==> config.mk <==
export PLATFORM = asap7
export DESIGN_NAME = regfile_dump_unit
export DESIGN_NICKNAME = d
export VERILOG_FILES = /design/src/rtl/regfile_dump_unit.sv
export SDC_FILE = /design/constraint.sdc
export NUM_CORES = 1
export LEC_CHECK = 0
export ABC_AREA = 1
export ABC_CLOCK_PERIOD_IN_PS = 430
export BUFFER_PORTS_ARGS = -buffer_cell BUFx2_ASAP7_75t_R
export CELL_PAD_IN_SITES_DETAIL_PLACEMENT = 0
export CELL_PAD_IN_SITES_GLOBAL_PLACEMENT = 1
export CORE_ASPECT_RATIO = 0.9
export CORE_MARGIN = 2
export CORE_UTILIZATION = 38
export CORNER = TC
export DETAILED_ROUTE_END_ITERATION = 6
export HOLD_SLACK_MARGIN = 6.0
export PLACE_DENSITY_LB_ADDON = 0.1
export SKIP_LAST_GASP = 1
export SLEW_MARGIN = 5
export SYNTH_ARGS = -nofsm -noshare
export SYNTH_HDL_FRONTEND = slang
export SYNTH_SLANG_ARGS = --single-unit
==> constraint.sdc <==
# times in ps, capacitances in fF
create_clock -name CLK -period 430 [get_ports CLK]
set_input_delay 129 -clock CLK [delete_from_list [all_inputs] [get_ports CLK]]
set_output_delay 129 -clock CLK [all_outputs]
set_load 1 [all_outputs]
==> src/rtl/regfile_dump_unit.sv <==
// Purpose : walks the register file through read port 1 and streams every register out as an idx/data beat.
// Latency : two cycles per beat (one READ cycle, then at least one SEND cycle); done pulses the cycle after the final handshake.
// Backpr. : a beat is held stable with dump_valid=1 until dump_ready; the walk does not advance while the consumer stalls.
//
// Ports   : CLK, nRST (synchronous, active-low); start / busy / done control;
//           rsel1/rdat1 read port driven with the walk index, rsel2 tied to 0, rdat2 unused;
//           dump_valid/dump_ready handshake carrying dump_idx, dump_data and dump_last.
// Option  : define REGDUMP_CHECKSUM_EN to append one checksum beat (XOR of all register beats, idx 0) after idx 31.
module regfile_dump_unit #(
   parameter int SKIP_ZERO = 0
) (
   input  logic        CLK,
   input  logic        nRST,
   input  logic        start,
   output logic        busy,
   output logic        done,
   output logic [4:0]  rsel1,
   output logic [4:0]  rsel2,
   input  logic [31:0] rdat1,
   input  logic [31:0] rdat2,
   output logic        dump_valid,
   input  logic        dump_ready,
   output logic [4:0]  dump_idx,
   output logic [31:0] dump_data,
   output logic        dump_last
);

   typedef enum logic [2:0] {
      IDLE = 3'd0,
      READ = 3'd1,
      SEND = 3'd2,
`ifdef REGDUMP_CHECKSUM_EN
      CHK  = 3'd3,
`endif
      DONE = 3'd4
   } state_t;

   localparam logic [4:0] FIRST_IDX = (SKIP_ZERO != 0) ? 5'd1 : 5'd0;
   localparam logic [4:0] LAST_IDX  = 5'd31;

   state_t      state;
   logic [4:0]  idx;
`ifdef REGDUMP_CHECKSUM_EN
   logic [31:0] acc;
`endif

   // rdat2 is part of the register-file port bundle but carries nothing we need.
   logic unused_rdat2;
   assign unused_rdat2 = ^rdat2;

   assign rsel1 = idx;
   assign rsel2 = 5'd0;

   always_ff @(posedge CLK) begin
      if (!nRST) begin
         state      <= IDLE;
         idx        <= 5'd0;
         busy       <= 1'b0;
         done       <= 1'b0;
         dump_valid <= 1'b0;
         dump_last  <= 1'b0;
         dump_idx   <= 5'd0;
         dump_data  <= 32'd0;
`ifdef REGDUMP_CHECKSUM_EN
         acc        <= 32'd0;
`endif
      end else begin
         case (state)
            IDLE: begin
               if (start) begin
                  state <= READ;
                  idx   <= FIRST_IDX;
                  busy  <= 1'b1;
`ifdef REGDUMP_CHECKSUM_EN
                  acc   <= 32'd0;
`endif
               end
            end

            // rsel1 already carries idx, so rdat1 is the register being captured.
            READ: begin
               dump_data  <= rdat1;
               dump_idx   <= idx;
               dump_valid <= 1'b1;
`ifdef REGDUMP_CHECKSUM_EN
               dump_last  <= 1'b0;
`else
               dump_last  <= (idx == LAST_IDX);
`endif
               state      <= SEND;
            end

            SEND: begin
               if (dump_ready) begin
                  dump_valid <= 1'b0;
                  dump_last  <= 1'b0;
`ifdef REGDUMP_CHECKSUM_EN
                  acc        <= acc ^ dump_data;
`endif
                  if (idx == LAST_IDX) begin
`ifdef REGDUMP_CHECKSUM_EN
                     // Checksum beat is presented straight away; it needs no read cycle.
                     state      <= CHK;
                     dump_valid <= 1'b1;
                     dump_idx   <= 5'd0;
                     dump_data  <= acc ^ dump_data;
                     dump_last  <= 1'b1;
`else
                     state      <= DONE;
                     done       <= 1'b1;
`endif
                  end else begin
                     // idx only advances below 31, so it can never wrap.
                     idx   <= idx + 5'd1;
                     state <= READ;
                  end
               end
            end

`ifdef REGDUMP_CHECKSUM_EN
            CHK: begin
               if (dump_ready) begin
                  dump_valid <= 1'b0;
                  dump_last  <= 1'b0;
                  done       <= 1'b1;
                  state      <= DONE;
               end
            end
`endif

            // busy stays high here and drops as IDLE is re-entered.
            DONE: begin
               done  <= 1'b0;
               busy  <= 1'b0;
               state <= IDLE;
            end

            default: begin
               state <= IDLE;
            end
         endcase
      end
   end

endmodule

==> reports/qor.txt, run 1 <==
Number of instances in the placed design: 383
Max-slew violations: 0
I/O pin count: 119
Clk_skew: 6.00 ps
Crit path max fanout: 5
TNS Setup: 0 ps
RSZ-0062 raised after global routing: no
Top post-synthesis cells by area: DFFHQNx1 44%, OA21x2 24%, INVx1 6.6%
R2r endpoint: dump_idx[4]
WHS: 68.1 ps
Die area: 175 um2
Transition time at the pin with the least slew margin: 144 ps
Vias: 2265
Reg2Reg Setup Slack: 151 ps
CP Capture Type: output port
Yosys top cell area share: 44.2%
Source of the worst hold timing path: dump_last
Post-route M2 wirelength: 325 um
Relative slew slack: 54.9%
GRT Total Usage: 4.88%
Die Wd: 13.7 um
Placeable core area: 80.9 um2
Clock Sinks: 49
Latest clock arrival within the worst-skew pair: 57 ps
Power Dens Cells: 7720 nW/um2
# DRC: 0
Placement Rows: 31
# diodes: 0
Leak Pwr: 0.0373 uW
CTS Hold Bufs: 0
Wirelength per Cell: 1.83 um
Final Hold Fails: 0
Final setup vio count: 0
Final wirelength: 717 um
FMAX: 3.10 GHz
Syn Std Cell Area: 32.3 um2
Fin cells: 391
Setup CP Type: reg2out
Most used DFF post-synth: DFFHQNx1
Filler cell count: 466
M4 wire length: 78 um
Worst-path clk slew: 48 ps
Synth area leader: DFFHQNx1
Placed inst area: 38.8 um2
Vias in the first global route: 2144
Area Growth Syn to Fin: 23.6%
Ratio of cells with drive above 1 in the final layout: 56.2%
FFs w/ async S/R, synth: 0%
Synth Register Bits: 49
RD Place Congestion: 0.538
Worst r2r src: state[2]
Post-synth top cells: 77 x OA21x2, 49 x DFFHQNx1, 49 x INVx1, 10 x BUFx2, 9 x NOR2x1
Initial core utilization: 39.9%
Total Nets Final: 396
Hold crit path type: reg2reg
Hold Path Sink: dump_last
DIE HEIGHT: 12.7 um
Cts repair resizes: 0
Post CTS Setup Buffer Count: 0
Period Utilization, post-route: 75.0%
H-tree lvl count: 2
M3 wire len: 259 um
Outcome: finished, final reports clean
Largest net degree at the start of global routing: 42
Vias per cell: 5.79
Mean post-synth cell area: 0.129 um2
Max-Cap Viols: 0
Synthesis warning total: 1
Worst Setup Start Kind: flop
Post-DP HPWL: 537 um
Worst EP arrival: 194 ps
Worst endpoint required time: 301 ps
Most instantiated library cell after synthesis: OA21x2
Root buffer cell: BUFx2
Hold-critical path depth: 2
Minimum clock period: 323 ps
Port bufs: 81
Detailed Routing Iterations Pass 1: 4
R2R depth: 5
CTS Buf Count: 5
Final Cell Area: 39.9 um2
CTS tree: done
Initial drt markers: 36
Routed Antenna Nets: 0
Seq/Total Area, Yosys: 44.2%
Gr ovfl total: 0
Clk buf depth: 2
First-pass GRT wire length: 1110 um
Max VDD drop: 2.40 mV
Distinct cells, synth: 25
Cells after Synth: 251
[cells in the final DEF, fill, tap and decap left out, types with 3 or more instances in the layout]
master	instances
OA21x2	77
AND3x1	3
TIELOx1	5
OR3x1	3
NOR2x1	9
INVx1	49
BUFx2	86
NOR2x2	6
AOI21x1	5
DFFHQNx1	49
NAND2x1	7
AO21x1	4
OAI21x1	6
[kinds of logic (layout without fill, tap and decap cells)]
| group | after synthesis | after routing | synth area share (%) |
|---|---|---|---|
| flops | 49 | 49 | 44.2 |
| compound gates | 95 | 95 | 30.6 |
| other cells | 1 | 5 | 0.135 |
| buf+inv | 69 | 143 | 12.2 |
| xor+xnor | 1 | 1 | 0.496 |
| simple gates | 36 | 36 | 12.3 |
[worst max-delay path: stages, from the launching register on]
cell and delay, ps:
DFFHQNx1 72, INVx1 35, BUFx2 29
[power breakdown]
group          switching, uW  internal (uW)  total, uW  leakage, uW
clock network           46.9           46.4       93.3      0.00152
registers               3.95            148        152       0.0110
logic                   29.2           33.4       62.6       0.0248
[flip-flops by register name, summed over array words and instances (netlist names)]
register and count:
rsel1 5, busy 1, done 1, dump_data 32, dump_valid 1, state 3
dump_idx 5, dump_last 1
[metal layers]
layer | track usage [%] | vias to the layer above | part of all wire, %
M7 | 0 | - | 0
M6 | 0 | 0 | 0
M5 | 2.40 | 0 | 7.5
M4 | 3.04 | 42 | 11
M3 | 7.40 | 117 | 36
M2 | 11.5 | 1167 | 45
M1 | - | 939 | -
[metrics by stage]
stage	worst slack (ps)	utilization (%)	power, uW
2_1_floorplan	176	-	205
4_1_cts	104	49.3	311
6_report	107	49.3	308
5_1_grt	93.9	49.3	318
3_5_place_dp	125	48.0	222
3_3_place_gp	124	48.0	222
[worst max-delay path by stage]
| stage | start | to | slack (ps) | cells past startpoint |
|---|---|---|---|---|
| 2_1_floorplan | start | rsel1[1] | 176 | 6 |
| 3_3_place_gp | nRST | dump_idx[1] | 124 | 4 |
| 3_5_place_dp | nRST | dump_data[18] | 125 | 4 |
| 4_1_cts | rsel1[2] | rsel1[2] | 104 | 2 |
| 5_1_grt | rsel1[2] | rsel1[2] | 94 | 2 |
| 6_report | rsel1[2] | rsel1[2] | 107 | 2 |
[final cells by class]
type	instances	area, um2	area share, %
tie	5	0.219	0.548
sequential	49	14.3	35.8
inverter	52	2.36	5.92
clock buffer	7	1.01	2.52
multi-input combinational	132	14.0	35.2
tap	62	1.81	4.53
clock inverter	1	0.117	0.292
timing repair buffer	83	6.08	15.2
Power figures use the tool's default switching activity.
==> run 2, diff against run 1 <==
--- a/config.mk
+++ b/config.mk
@@ -6,13 +6,13 @@
 export NUM_CORES = 1
 export LEC_CHECK = 0
 export ABC_AREA = 1
-export ABC_CLOCK_PERIOD_IN_PS = 430
+export ABC_CLOCK_PERIOD_IN_PS = 270
 export BUFFER_PORTS_ARGS = -buffer_cell BUFx2_ASAP7_75t_R
 export CELL_PAD_IN_SITES_DETAIL_PLACEMENT = 0
 export CELL_PAD_IN_SITES_GLOBAL_PLACEMENT = 1
 export CORE_ASPECT_RATIO = 0.9
 export CORE_MARGIN = 2
-export CORE_UTILIZATION = 38
+export CORE_UTILIZATION = 32
 export CORNER = TC
 export DETAILED_ROUTE_END_ITERATION = 6
 export HOLD_SLACK_MARGIN = 6.0
==> constraint.sdc (replaced) <==
# times in ps, capacitances in fF
create_clock -name CLK -period 270 [get_ports CLK]
set_input_delay 81 -clock CLK [delete_from_list [all_inputs] [get_ports CLK]]
set_output_delay 81 -clock CLK [all_outputs]
set_load 1 [all_outputs]
==> run 2 against run 1 <==
Effect of this change: cell area increased by 2.5%; sequential power rose by 59%; cell count up 3.8%; sequential share of layout area decreased by 0.80 points; via count increased by 0.44%; register-to-register slack worse by 140 ps; critical path type unchanged; total power increased by 55%; global-route usage is 0.15 points lower; critical endpoint is now rsel1[1].
==> reports/qor.txt, run 2 (synthesized netlist as in run 1, its figures left out) <==
Outcome: finished, final reports clean
Power Dens Cells: 11700 nW/um2 (+51%)
Post-DP HPWL: 594 um (+10%)
Initial core utilization: 33.4% (-6.5 points)
Area Growth Syn to Fin: 26.6%
Vias per cell: 5.60 (-3.3%)
Largest net degree at the start of global routing: 34 (-19%)
Latest clock arrival within the worst-skew pair: 56 ps (about the same)
Final Power: 477 uW (+55%)
Clock Sinks: 49 (unchanged)
Die Wd: 14.6 um (+6.4%)
Reg2Reg Setup Slack: 12 ps (-139 ps)
Detailed Routing Iterations Pass 1: 2 (-2)
Worst-path clk slew: 47 ps (about the same)
R2r endpoint: dump_idx[0]
Wirelength per Cell: 1.90 um (+3.6%)
Clk_skew: 5.17 ps (-0.834 ps)
Ratio of cells with drive above 1 in the final layout: 58.0% (+1.8 points)
Placeable core area: 96.7 um2 (+19%)
Final wirelength: 771 um (+7.5%)
Top reg by flops: dump_data
I/O pin count: 119 (unchanged)
Routed Antenna Nets: 0 (unchanged)
Initial drt markers: 44 (+22%)
Final Hold Fails: 0 (unchanged)
Vias in the first global route: 2227 (+3.9%)
Setup crit end: rsel1[1]
Filler cell count: 565 (+21%)
Clk buf depth: 2 (unchanged)
RSZ-0062 raised after global routing: yes
Placement Rows: 34 (+9.7%)
CTS Buf Count: 5 (unchanged)
Worst Setup Start Kind: flop
Hold crit path type: in2reg
Relative slew slack: 74.8% (+20 points)
Minimum clock period: 262 ps
Period Utilization, post-route: 97.1%
Final Cell Area: 40.9 um2 (+2.5%)
Placed inst area: 39.5 um2 (+1.9%)
TNS Setup: 0 ps (unchanged)
R2R depth: 5 (unchanged)
Max-slew violations: 0 (unchanged)
Final setup vio count: 0 (unchanged)
Root buffer cell: BUFx2
GRT Total Usage: 4.73% (-0.15 points)
RD Place Congestion: 0.530 (-1.5%)
Vias: 2275 (+0.44%)
Max-Cap Viols: 0 (unchanged)
Timing startpoint of the critical path: rsel1[1]
# diodes: 0 (unchanged)
Worst r2r src: state[1]
Die area: 197 um2 (+13%)
Port bufs: 81 (unchanged)
Leak Pwr: 0.0390 uW (+4.7%)
CP Capture Type: output port
Transition time at the pin with the least slew margin: 80.7 ps (-63.8 ps)
# DRC: 0 (unchanged)
First-pass GRT wire length: 1190 um (+6.8%)
DIE HEIGHT: 13.5 um (+6.2%)
Worst EP arrival: 181 ps (-13 ps)
CTS tree: done
CTS Hold Bufs: 0 (unchanged)
Total Nets Final: 406 (+2.5%)
FMAX: 3.82 GHz
Hold-critical path depth: 2 (unchanged)
Most frequent cells in the layout: 86 x BUFx2, 77 x OA21x2, 49 x INVx1
Commonest non-fill, non-tap cell in the layout: BUFx2
Setup CP Type: reg2out
Max VDD drop: 3.83 mV (+60%)
Worst endpoint required time: 189 ps (-112 ps)
Gr ovfl total: 0 (unchanged)
Flip-flop count of the largest register after layout: 32 (unchanged)
H-tree lvl count: 2 (unchanged)
Crit path max fanout: 3 (-2)
run 2: cell types whose count changed in the layout (fill, tap and decap cells not counted), sizes merged:
cell | before | now
BUF | 90 | 100
INV | 53 | 52
run 2: worst min-delay path by stage:
| stage | start | endpoint |
|---|---|---|
| after global placement | dump_last | dump_last |
| after CTS | rdat1[4] | dump_data[4] |
| final | rdat1[6] | dump_data[6] |
| after global routing | rdat1[12] | dump_data[12] |
| after floorplan | dump_last | dump_last |
| after detailed placement | dump_last | dump_last |
run 2: layer usage:
metal | global-route usage [%] | vias to the layer above | wire length (um)
M3 | 8.10 | 119 | 314
M4 | 2.42 | 47 | 74
M5 | 2.19 | 0 | 55
M7 | 0 | - | 0
M1 | - | 958 | -
M2 | 10.7 | 1151 | 326
M6 | 0 | 0 | 0
run 2: cell type report:
class	count	area [um2]	share of cell area (%)
Timing Repair Buffer	93	7.07	17.3
Inverter	52	2.36	5.77
Multi-Input combinational cell	132	14.0	34.3
Tie cell	5	0.219	0.535
Clock buffer	7	0.919	2.25
Sequential cell	49	14.3	35.0
Tap cell	68	1.98	4.85
run 2: what timing repair did:
action,4_1_cts,5_1_grt
setup buffers,2,3
resized for setup,0,2
setup endpoints to repair,2,8
run 2: worst max-delay path, cell delays in order, from the launching register on:
cell and delay (ps):
DFFHQNx1 72, INVx1 27, BUFx2 26
run 2: per-stage QoR:
| step | setup WS [ps] | utilization (%) | std cells | hold WS, ps |
|---|---|---|---|---|
| 6_report | 7.95 | 42.3 | 406 | 36.7 |
| 5_1_grt | -2.69 | 42.3 | 406 | 32.1 |
| 4_1_cts | 2.55 | 42.0 | 403 | 35.9 |
| 3_5_place_dp | 16.4 | 40.9 | 394 | 67.6 |
| 3_3_place_gp | 16.5 | 40.9 | 394 | 67.7 |
| 2_1_floorplan | 44.2 | - | 255 | 64.8 |
run 2: report_power, final:
group / leakage (uW) / internal [uW] / switching [uW]
Combinational: 0.0268 / 55.3 / 47.7
Sequential: 0.0111 / 236 / 5.94
Clock: 0.00119 / 62.4 / 69.5
==> run 3, diff against run 2 <==
--- a/config.mk
+++ b/config.mk
@@ -14,6 +14,7 @@
 export CORE_MARGIN = 2
 export CORE_UTILIZATION = 32
 export CORNER = TC
+export CTS_BUF_LIST = BUFx16f_ASAP7_75t_R
 export DETAILED_ROUTE_END_ITERATION = 6
 export HOLD_SLACK_MARGIN = 6.0
 export PLACE_DENSITY_LB_ADDON = 0.1
==> run 3 against run 2 <==
Effect of this change: utilization is 0.62 points higher; sequential power is 2% higher; total power is 23% higher; sequential cell count stayed put; worst setup slack better by 8.9 ps; largest cell class unchanged.
==> reports/qor.txt, run 3 (synthesized netlist as in run 1, its figures left out) <==
Gr ovfl total: 0 (unchanged)
Power Dens Cells: 14100 nW/um2 (+21%)
Clk_skew: 2.20 ps (-2.97 ps)
Clk pwr share: 40.5% (+13 points)
Final Power: 587 uW (+23%)
Reg2Reg Setup Slack: 17 ps (+5 ps)
Setup crit end: dump_idx[0]
CP Capture Type: flop
Crit path max fanout: 23 (+20)
Transition time at the pin with the least slew margin: 80.6 ps (-0.0226 ps)
Routed Antenna Nets: 0 (unchanged)
Port bufs: 81 (unchanged)
Timing startpoint of the critical path: state[1]
Post-DP HPWL: 594 um (unchanged)
Worst Setup Start Kind: flop
Root buffer cell: BUFx16f
H-tree lvl count: 2 (unchanged)
Cts repair resizes: 0 (unchanged)
Switching portion of total power: 23.3% (-2.5 points)
Placeable core area: 96.7 um2 (unchanged)
Outcome: finished, final reports clean
Initial drt markers: 34 (-23%)
RD Place Congestion: 0.530 (unchanged)
GRT Total Usage: 4.72% (-0.0070 points)
R2r endpoint: dump_idx[0]
Filler cell count: 557 (-1.4%)
Area Growth Syn to Fin: 28.5%
Relative slew slack: 74.8% (about the same)
Largest net degree at the start of global routing: 34 (unchanged)
Setup CP Type: reg2reg
Max-slew violations: 0 (unchanged)
Flip-flop count of the largest register after layout: 32 (unchanged)
# diodes: 0 (unchanged)
First-pass GRT wire length: 1190 um (-0.25%)
TNS Setup: 0 ps (unchanged)
CTS Buf Count: 5 (unchanged)
Final setup vio count: 0 (unchanged)
Detailed Routing Iterations Pass 1: 2 (unchanged)
Minimum clock period: 253 ps (-8.91 ps)
Initial core utilization: 33.4% (unchanged)
Vias: 2294 (+0.84%)
Sw Pwr: 137 uW (+11%)
Clk buf depth: 2 (unchanged)
Vias in the first global route: 2226 (-0.045%)
Worst EP arrival: 282 ps (+101 ps)
Top reg by flops: dump_data
CTS tree: done
Vias per cell: 5.72 (+2.1%)
Period Utilization, post-route: 93.8% (-3.3 points)
Combinational fraction of design power: 17.5% (-4.1 points)
Die Wd: 14.6 um (unchanged)
Worst endpoint required time: 299 ps (+110 ps)
Most frequent cells in the layout: 81 x BUFx2, 77 x OA21x2, 49 x INVx1, 49 x DFFHQNx1, 9 x NOR2x1
Max VDD drop: 5.16 mV (+35%)
Ratio of cells with drive above 1 in the final layout: 56.8% (-1.2 points)
Worst r2r src: state[1]
FMAX: 3.95 GHz (+3.5%)
Worst-path clk slew: 13 ps (-35 ps)
Placement Rows: 34 (unchanged)
R2R depth: 5 (unchanged)
Final Cell Area: 41.5 um2 (+1.5%)
Total Nets Final: 401 (-1.2%)
Commonest non-fill, non-tap cell in the layout: BUFx2
P_int: 450 uW (+27%)
Wirelength per Cell: 1.92 um (+1.1%)
Latest clock arrival within the worst-skew pair: 41 ps (-15 ps)
Post CTS Setup Buffer Count: 0 (-2)
Source of the worst hold timing path: rdat1[6]
Hold crit path type: in2reg
Die area: 197 um2 (unchanged)
Placed inst area: 39.5 um2 (unchanged)
DIE HEIGHT: 13.5 um (unchanged)
RSZ-0062 raised after global routing: no
I/O pin count: 119 (unchanged)
Max-Cap Viols: 0 (unchanged)
CTS Hold Bufs: 0 (unchanged)
Clock Sinks: 49 (unchanged)
# DRC: 0 (unchanged)
Final wirelength: 770 um (-0.13%)
Leak Pwr: 0.0398 uW (+2.0%)
Part of the power in registers: 42.0% (-8.7 points)
Final Hold Fails: 0 (unchanged)
run 3: cell count changes in the layout (fill, tap and decap cells not counted):
cell,change
BUFx3,-5
DFFHQNx2,-2
INVx2,+1
BUFx2,-5
BUFx24,-1
BUFx4f,-1
DFFHQNx1,+2
BUFx16f,+6
run 3: how the worst min path moves through the flow:
stage	to	slack, ps	cells after the start
CTS	dump_data[4]	63	2
finish	dump_data[6]	63	2
global placement	dump_last	68	2
global route	dump_data[24]	62	2
floorplan	dump_last	65	2
detailed placement	dump_last	68	2
run 3: final cells by class:
class	count	area [um2]	share of cell area, %
Timing Repair Buffer	88	6.63	16.0
Clock buffer	6	1.92	4.64
Tie cell	5	0.219	0.527
Inverter	52	2.36	5.69
Multi-Input combinational cell	132	14.0	33.8
Clock inverter	1	0.0583	0.140
Tap cell	68	1.98	4.78
Sequential cell	49	14.3	34.4
run 3: per-layer routing:
| metal | share of wire, % | routed length, um | global-route usage, % |
|---|---|---|---|
| M7 | 0 | 0 | 0 |
| M6 | 0 | 0 | 0 |
| M5 | 7.1 | 55 | 2.19 |
| M4 | 9.6 | 74 | 2.42 |
| M3 | 41 | 314 | 8.07 |
| M2 | 42 | 325 | 10.7 |
run 3: critical path, stage by stage (launching register included):
cell	delay, ps
DFFHQNx1	73
NAND2x1	36
NOR2x2	31
INVx2	16
BUFx3	39
OA21x2	34
run 3: metrics by stage:
stage / setup slack, ps / instances / hold WS (ps) / util, %
final: 16.9 / 401 / 63.5 / 42.9
after global routing: 5.97 / 401 / 62.3 / 42.9
after CTS: 18.3 / 401 / 63.1 / 42.9
after detailed placement: 16.4 / 394 / 67.6 / 40.9
after global placement: 16.5 / 394 / 67.7 / 40.9
after floorplan: 44.2 / 255 / 64.8 / -
run 3: power by group through the flow:
stage / registers (uW) / logic (uW) / clock network (uW)
final: 247 / 103 / 238
after global routing: 247 / 109 / 249
after CTS: 247 / 105 / 241
after detailed placement: 252 / 104 / 0
after global placement: 252 / 104 / 0
after floorplan: 252 / 74.9 / 0
